===== config.mk =====
export PLATFORM = asap7
export DESIGN_NAME = led_fade_controller
export DESIGN_NICKNAME = d
export VERILOG_FILES = /design/src/rtl/led_fade_controller.sv
export SDC_FILE = /design/constraint.sdc
export NUM_CORES = 1
export LEC_CHECK = 0
export BUFFER_PORTS_ARGS = -buffer_cell BUFx2_ASAP7_75t_R
export CAP_MARGIN = 0
export CORE_AREA = 0.5 0.5 10.4 10.6
export CORNER = WC
export DETAILED_ROUTE_END_ITERATION = 8
export DIE_AREA = 0 0 10.9 11.1
export GPL_ROUTABILITY_DRIVEN = 1
export GPL_TIMING_DRIVEN = 0
export PLACE_DENSITY = 0.8
export REMOVE_ABC_BUFFERS = 1
export SYNTH_ARGS = -nofsm -noshare
export SYNTH_HDL_FRONTEND = slang
export SYNTH_SLANG_ARGS = --single-unit
export TNS_END_PERCENT = 5

===== constraint.sdc =====
# times in ps, capacitances in fF
create_clock -name clk -period 1140 [get_ports clk]
set_input_delay 228 -clock clk [delete_from_list [all_inputs] [get_ports clk]]
set_output_delay 228 -clock clk [all_outputs]
set_load 0.5 [all_outputs]

===== src/rtl/led_fade_controller.sv =====
// rtl/led_fade_controller.sv - shared fade sequencer driving per-LED sigma-delta modulators
//
// Ports:
//   clk, reset_n          clock, asynchronous active-low reset
//   cmd_valid/cmd_ready   command handshake; cmd_ready drops for the apply cycle
//   cmd_mode              0=OFF, 1=GLOW, 2=CHASE, 3=ON
//   cmd_mask              LEDs enabled by the command
//   busy                  fade FSM is not idle
//   level                 current shared brightness level
//   LED                   modulated LED drive, 1 = lit
module led_fade_controller #(
    parameter int NUM_LEDS   = 4,
    parameter int PWM_BITS   = 4,
    parameter int STEP_DIV   = 19,
    parameter int HOLD_TICKS = 16
) (
    input  logic                clk,
    input  logic                reset_n,
    input  logic                cmd_valid,
    output logic                cmd_ready,
    input  logic [1:0]          cmd_mode,
    input  logic [NUM_LEDS-1:0] cmd_mask,
    output logic                busy,
    output logic [PWM_BITS-1:0] level,
    output logic [NUM_LEDS-1:0] LED
);

    localparam int IDX_W = (NUM_LEDS > 1) ? $clog2(NUM_LEDS) : 1;

    localparam logic [1:0] MODE_OFF   = 2'd0;
    localparam logic [1:0] MODE_GLOW  = 2'd1;
    localparam logic [1:0] MODE_CHASE = 2'd2;
    localparam logic [1:0] MODE_ON    = 2'd3;

    localparam logic [1:0] ST_IDLE = 2'd0;
    localparam logic [1:0] ST_UP   = 2'd1;
    localparam logic [1:0] ST_HOLD = 2'd2;
    localparam logic [1:0] ST_DOWN = 2'd3;

    localparam logic [PWM_BITS-1:0] LVL_MAX   = '1;
    localparam logic [PWM_BITS-1:0] LVL_ONE   = PWM_BITS'(1);
    localparam logic [7:0]          HOLD_LAST = 8'(HOLD_TICKS - 1);

    logic [1:0]          mode_q, mode_d;
    logic [NUM_LEDS-1:0] mask_q, mask_d;
    logic                apply_q, apply_d;
    logic [1:0]          state_q, state_d;
    logic [PWM_BITS-1:0] level_q, level_d;
    logic [STEP_DIV-1:0] presc_q, presc_d;
    logic [7:0]          hold_q, hold_d;
    logic [IDX_W-1:0]    idx_q, idx_d;
    logic [PWM_BITS:0]   acc_q [NUM_LEDS];
    logic [PWM_BITS:0]   acc_d [NUM_LEDS];
    logic [PWM_BITS-1:0] duty  [NUM_LEDS];
    logic                accept;
    logic                tick;

    function automatic logic [IDX_W-1:0] lowest_bit(input logic [NUM_LEDS-1:0] m);
        lowest_bit = '0;
        for (int i = NUM_LEDS - 1; i >= 0; i--) begin
            if (m[i]) lowest_bit = IDX_W'(i);
        end
    endfunction

    // Next set bit strictly above cur, wrapping to the lowest set bit.
    function automatic logic [IDX_W-1:0] next_bit(input logic [NUM_LEDS-1:0] m,
                                                  input logic [IDX_W-1:0]    cur);
        logic found;
        next_bit = lowest_bit(m);
        found    = 1'b0;
        for (int i = 0; i < NUM_LEDS; i++) begin
            if (!found && (i > int'(cur)) && m[i]) begin
                next_bit = IDX_W'(i);
                found    = 1'b1;
            end
        end
    endfunction

    assign cmd_ready = ~apply_q;
    assign busy      = (state_q != ST_IDLE);
    assign level     = level_q;
    assign accept    = cmd_valid && !apply_q;
    assign tick      = &presc_q;

    always_comb begin
        mode_d  = mode_q;
        mask_d  = mask_q;
        apply_d = accept;
        state_d = state_q;
        level_d = level_q;
        hold_d  = hold_q;
        idx_d   = idx_q;
        presc_d = presc_q + 1'b1;

        if (accept) begin
            mode_d = cmd_mode;
            mask_d = cmd_mask;
        end

        if (apply_q) begin
            // Apply cycle: the new command fully replaces any fade in progress.
            presc_d = '0;
            level_d = '0;
            hold_d  = '0;
            idx_d   = lowest_bit(mask_q);
            if ((mask_q == '0) || (mode_q == MODE_OFF) || (mode_q == MODE_ON)) begin
                state_d = ST_IDLE;
            end else begin
                state_d = ST_UP;
            end
        end else if (tick) begin
            case (state_q)
                ST_IDLE: level_d = '0;
                ST_UP: begin
                    if (level_q != LVL_MAX) level_d = level_q + 1'b1;
                    if (level_q >= LVL_MAX - 1'b1) begin
                        state_d = ST_HOLD;
                        hold_d  = '0;
                    end
                end
                ST_HOLD: begin
                    if (hold_q == HOLD_LAST) state_d = ST_DOWN;
                    else                     hold_d  = hold_q + 1'b1;
                end
                ST_DOWN: begin
                    if (level_q != '0) level_d = level_q - 1'b1;
                    if (level_q <= LVL_ONE) begin
                        state_d = ST_UP;
                        if (mode_q == MODE_CHASE) idx_d = next_bit(mask_q, idx_q);
                    end
                end
                default: state_d = ST_IDLE;
            endcase
        end
    end

    always_comb begin
        LED = '0;
        for (int i = 0; i < NUM_LEDS; i++) begin
            duty[i] = '0;
            case (mode_q)
                MODE_GLOW:  if (mask_q[i]) duty[i] = level_q;
                MODE_CHASE: if (idx_q == IDX_W'(i)) duty[i] = level_q;
                default:    duty[i] = '0;
            endcase
            acc_d[i] = apply_q ? '0
                     : ({1'b0, acc_q[i][PWM_BITS-1:0]} + {1'b0, duty[i]});
            // Gating by duty suppresses a stale carry left from a previous level.
            LED[i] = (mode_q == MODE_ON) ? mask_q[i]
                   : ((duty[i] != '0) && acc_q[i][PWM_BITS]);
        end
    end

    always_ff @(posedge clk or negedge reset_n) begin
        if (!reset_n) begin
            mode_q  <= MODE_OFF;
            mask_q  <= '0;
            apply_q <= 1'b0;
            state_q <= ST_IDLE;
            level_q <= '0;
            presc_q <= '0;
            hold_q  <= '0;
            idx_q   <= '0;
            for (int i = 0; i < NUM_LEDS; i++) acc_q[i] <= '0;
        end else begin
            mode_q  <= mode_d;
            mask_q  <= mask_d;
            apply_q <= apply_d;
            state_q <= state_d;
            level_q <= level_d;
            presc_q <= presc_d;
            hold_q  <= hold_d;
            idx_q   <= idx_d;
            for (int i = 0; i < NUM_LEDS; i++) acc_q[i] <= acc_d[i];
        end
    end

endmodule


== Yosys cells after proc, flatten, opt, wreduce, memory -nomap -nowiden ==
Index checks and enable logic that the tools add are counted.
Widths: inputs -> output; s select.
Word-level totals
  word-level logic and storage cells: 142
  output and inout port bits: 10
  latch bits: 0
  memories kept: 0
  input bits: 9
  memory bits (read-only): 0
  bits in writable memories: 0
  register bits: 62
Cells by class
  order comparisons: 5
  reduce and logical (&&, ||, !) cells: 37
  $mul: 0
  $add $sub $neg: 8
  bitwise operators: 1
  eq/ne operators: 17
  muxes and demuxes: 62
  shift operators: 0
  divide/modulo/power cells: 0
Operators with widths (count)
  $mux 4: 12
  $mux 2: 17
  $mux 8: 4
  $pmux 4 s2: 4
  $reduce_bool 4->1: 7
  $add 4x4->5: 4
  $mux 5: 4
  $add 19x1->19 const B: 1
  $mux 19: 1
  $reduce_and 19->1: 1
  $ne 3x3->1 const B: 6
  $mux 1: 17
  $pmux 8 s2: 1
  $eq 2x2->1 const B: 6
  $pmux 4 s3: 1
  $reduce_and 4->1: 3
  $logic_and 1x1->1: 10
  $reduce_bool 2->1: 5
  $add 8x1->8 const B: 1
  $eq 8x4->1 const B: 1
  $eq 2x1->1 const B: 3
  $logic_not 2->1: 3
  $pmux 2 s3: 1
  $reduce_and 5->1: 1
  other kinds (12): 16

== Longest topological paths before layout ==
  depth in word-level cells: 26
  mapped depth: 10
  gate-level depth less buffers: 8

== Worst setup path before layout ==
No wires, ideal clock.
  path type: reg2reg
  from: register presc_q[0]
  to: register hold_q[1]
  setup slack: 570.3 ps
  clock period less this slack: 569.7 ps
  path buffers: 2
  arrival time: 528.8 ps
  stages on the path, launching flop included: 9
  setup time: 40.9 ps
  data required time: 1099.1 ps
  path through: DFFASRHQNx1 > OR5x1 > OR5x1 > BUFx3 > OR2x2 > BUFx6f > OAI21x1 > NAND2x2 > OAI22x1
Between the ends
  longest elaborated chain between the ends: 3
Ends and longest elaborated chain
  start, declared: line 49  | logic [STEP_DIV-1:0] presc_q, presc_d;
  start signal, assigned: line 171  | presc_q <= presc_d;
  $reduce_and 19->1: line 83  | assign tick = &presc_q;
  $reduce_bool 2->1 (no source line)
  $reduce_and 4->1 (no source line)
  end signal, assigned: line 172  | hold_q <= hold_d;
  end, declared: line 50  | logic [7:0] hold_q, hold_d;
No other way between the ends.
A chain may end at the register's enable or synchronous reset.

== Final worst setup path ==
  from: register mode_q[1]
  to: output LED[3]
Between the ends
  longest elaborated chain between the ends: 5
  elaborated cells on any way between the ends: 7
  classes of those cells: eq/ne (3); mux (2); reduce/logical (2)
Ends and longest elaborated chain
  start, declared: line 44  | logic [1:0] mode_q, mode_d;
  start signal, assigned: line 166  | mode_q <= mode_d;
  $eq 2x2->1 or $eq 2x1->1 (tied branches): line 141  | case (mode_q)
  $pmux 4 s2: line 141
  $reduce_bool 4->1: line 150  | : ((duty[i] != '0) && acc_q[i][PWM_BITS]);
  $logic_and 1x1->1: line 150
  $mux 1 (*): line 149  | LED[i] = (mode_q == MODE_ON) ? mask_q[i]
  end, declared: line 25  | output logic [NUM_LEDS-1:0] LED
Every way passes the cells marked *; elsewhere a longest branch is shown, timed or not.

==> flow_summary_export.csv <==
group,metric,value,unit
run_status,status,"finished, final reports clean",
setup_path,r2r_end,"acc_q[2]",
clocking,clk_latency,97,ps
setup_path,crit_path_start_kind,"register",
global_routing,m2_usage,23.73,%
setup_path,required,912,ps
cells_and_area,n_fill_cell,529,
setup_path,reg2reg_depth,8,
logic_synthesis,async_reset_ff_share,100.0,%
cells_and_area,fin_cells,574,
clocking,cts_setup_buffers,0,
timing,max_freq,1.244,GHz
run,drv_cap,0,
global_routing,busiest_layer,"M2",
placed_design,dpl_cell_area,63.77,sq um
power,p_leak,672.3,nW
placed_design,gp_congestion,0.5438,
route,dr.pass1.iters,4,
route,wl_m2,349,microns
clocking,numClockSinks,62,
placed_design,dp.cells,556,
route,routed-wl-m4,78,microns
timing,rsz0062_at_grt,"false",
logic_synthesis,synthCells,421,
route,drc_errors,0,
cells_and_area,utilization,66.84,%
cells_and_area,n_antenna_cell,0,
logic_synthesis,yosysWarnings,1,
global_routing,use_m3,23.10,%
clocking,clk_pin_slew_worst_paths,50,ps
setup_path,worstSetupPathType,"register to output pin",
hold_path,hold_path.class,"register to register",
timing,worst_slew_pin_slew,288.0,ps
cells_and_area,multi_input_area,31.17,sq um
hold_path,hold_start,"hold_q[7]",
setup_path,worstPathArrival,576,ps
timing,worst_slack,335.9,ps
logic_synthesis,synth_area_leader_cell,"DFFASRHQNx1",
route,wl_per_cell,1.754,microns
logic_synthesis,ys_top_cells_by_area,"DFFASRHQNx1 40%, AND3x1 5.4%, AO21x1 5.1%",
clocking,htree_levels,3,
route,wl,1007,microns
route,drt_iter0_markers,168,
cells_and_area,seqCellArea,23.50,sq um
route,num_vias,4078,
route,wl_m3,559,microns
logic_synthesis,yosysTopAreaCellShare,40.41,%
setup_path,reg2reg_slack,490,ps
die,fp.coreArea,98.18,sq um
timing,setup-tns-final,0,ps
clocking,cts-hold-fix-buffers,0,
timing,setup_violations,0,
global_routing,grt_pass1_vias,3923,
timing,slew_viol_final,0,
logic_synthesis,yosysSeqAreaShare,40.41,%
timing,skew,10.73,ps
clocking,cts_resized,0,
placed_design,dp_hpwl,738.9,microns
placed_design,port_buffers,18,
global_routing,track_usage,10.72,%
die,start_util,59.24,%
cells_and_area,fin_area,65.62,sq um
power,p_per_area,1896,nW/um^2
die,rows,37,
setup_path,reg2reg_from,"mode_q[1]",
clocking,cts_buffer_depth,2,
global_routing,grt_max_degree,29,
timing,period_share,70.54,%
power,total_power,0.1244,mW
logic_synthesis,synth_top_flop_cell,"DFFASRHQNx1",
clocking,tritoncts,"built",
cells_and_area,synthToLayoutAreaGrowth,12.83,%
placed_design,post-place-ws,449.3,ps
logic_synthesis,postSynthAreaPerCell,0.1381,sq um
logic_synthesis,syn_area,58.16,sq um
power,peakVddDrop,0.0007089,V
hold_path,min_to,"hold_q[7]",
global_routing,grt_pass1_wl,1715,microns
timing,period_minus_slack,804.1,ps
cells_and_area,final_nets,509,
hold_path,whs_path_depth,1,
timing,final_hold_viol_count,0,
route,via_per_inst,7.105,
timing,slew_headroom,9.999,%
route,ant_nets,0,
setup_path,crit_path_end_kind,"output pin",
die,die_h,11.10,microns
clocking,root_buffer,"BUFx2",
clocking,cts_made_buffers,9,
die,pin_count,19,
global_routing,use_m4,2.632,%
die,die_w,10.90,microns
cells_and_area,drive_gt1_share,26.80,%
logic_synthesis,synth_cell_types,35,
logic_synthesis,ys_ff_latch,62,
global_routing,grt_overflow_total,0,
die,dieArea,121.0,sq um
setup_path,path_max_fanout,14,
timing,holdWs,96.46,ps
==> state kept, by name, summed over array words and instances (netlist names) <==
| register | count |
|---|---|
| acc_q | 20 |
| apply_q | 1 |
| hold_q | 8 |
| idx_q | 2 |
| level | 4 |
| mask_q | 4 |
| mode_q | 2 |
| presc_q | 19 |
| state_q | 2 |
==> area by class of cell <==
class,instances,share of cell area [%]
well taps,74,3.288
flip-flops and latches,62,35.81
tie cells,62,4.132
clock inverters,4,0.5332
multi-input cells,298,47.50
clock buffers,11,1.622
repair buffers,28,4.777
inverters,35,2.333
==> worst max path at each step <==
stage / startpoint / to
2_1_floorplan: apply_q / hold_q[1]
5_1_grt: mode_q[1] / LED[3]
3_5_place_dp: mode_q[1] / LED[3]
3_3_place_gp: apply_q / hold_q[1]
4_1_cts: mode_q[1] / LED[3]
6_report: mode_q[1] / LED[3]
==> critical path: stages (launching register included) <==
cell	delay (ps)
DFFASRHQNx1	165
INVx1	81
OR3x1	75
AND2x2	54
OA33x2	60
INVx1	16
BUFx2	26
==> power breakdown <==
part	switching (mW)	internal (mW)
combinational	0.0206	0.0211
sequential	0.0109	0.0391
clock	0.0186	0.0134
total	0.0502	0.0736
==> layer usage <==
| layer | vias up | share of wire, % |
|---|---|---|
| M1 | 1532 | - |
| M2 | 2308 | 35 |
| M3 | 211 | 56 |
| M4 | 27 | 7.7 |
| M5 | 0 | 1.9 |
| M6 | 0 | 0 |
| M7 | - | 0 |
==> placed cells by master (no fill, tap or decap), types with 2 or more instances in the layout <==
cell type	count
DFFASRHQNx1	62
TIEHIx1	62
AND3x1	36
INVx1	35
AO21x1	34
OR3x1	30
BUFx2	26
AND2x2	22
NAND2x1	22
OAI21x1	22
OR2x2	21
NOR2x1	19
XNOR2x2	15
OA211x2	9
AOI21x1	8
BUFx6f	8
OA21x2	7
OR5x1	6
AND4x1	6
OR4x1	5
XOR2x2	5
MAJx2	5
OA33x2	4
FAx1	4
AOI22x1	3
NAND3x1	3
AOI211x1	3
OAI22x1	2
AO32x1	2
BUFx10	2
INVx3	2
INVx5	2
BUFx16f	2
==> synthesized netlist by cell type (4+ instances only) <==
cell type	instances
OR3x1	30
DFFASRHQNx1	62
FAx1	4
XNOR2x2	15
NAND2x1	22
AO21x1	34
INVx1	35
MAJx2	5
OA211x2	9
AND4x1	6
OR2x2	21
XOR2x2	5
OA33x2	4
OAI21x1	22
AND3x1	36
BUFx2	23
OR4x1	5
AOI21x1	8
NOR2x1	19
OA21x2	7
AND2x2	22
OR5x1	6
==> cells by family after synthesis <==
| logic type | Yosys count | share of synthesized area, % |
|---|---|---|
| xor gates and xnor gates | 20 | 5.515 |
| adders and majority gates | 9 | 2.532 |
| AOI/OAI and AO/OA | 96 | 18.30 |
| DFF | 62 | 40.41 |
| other | 1 | 0.07521 |
| buffers and inverters | 60 | 5.916 |
| and+or+nand+nor | 173 | 27.25 |
(Power assumes the default switching activity.)
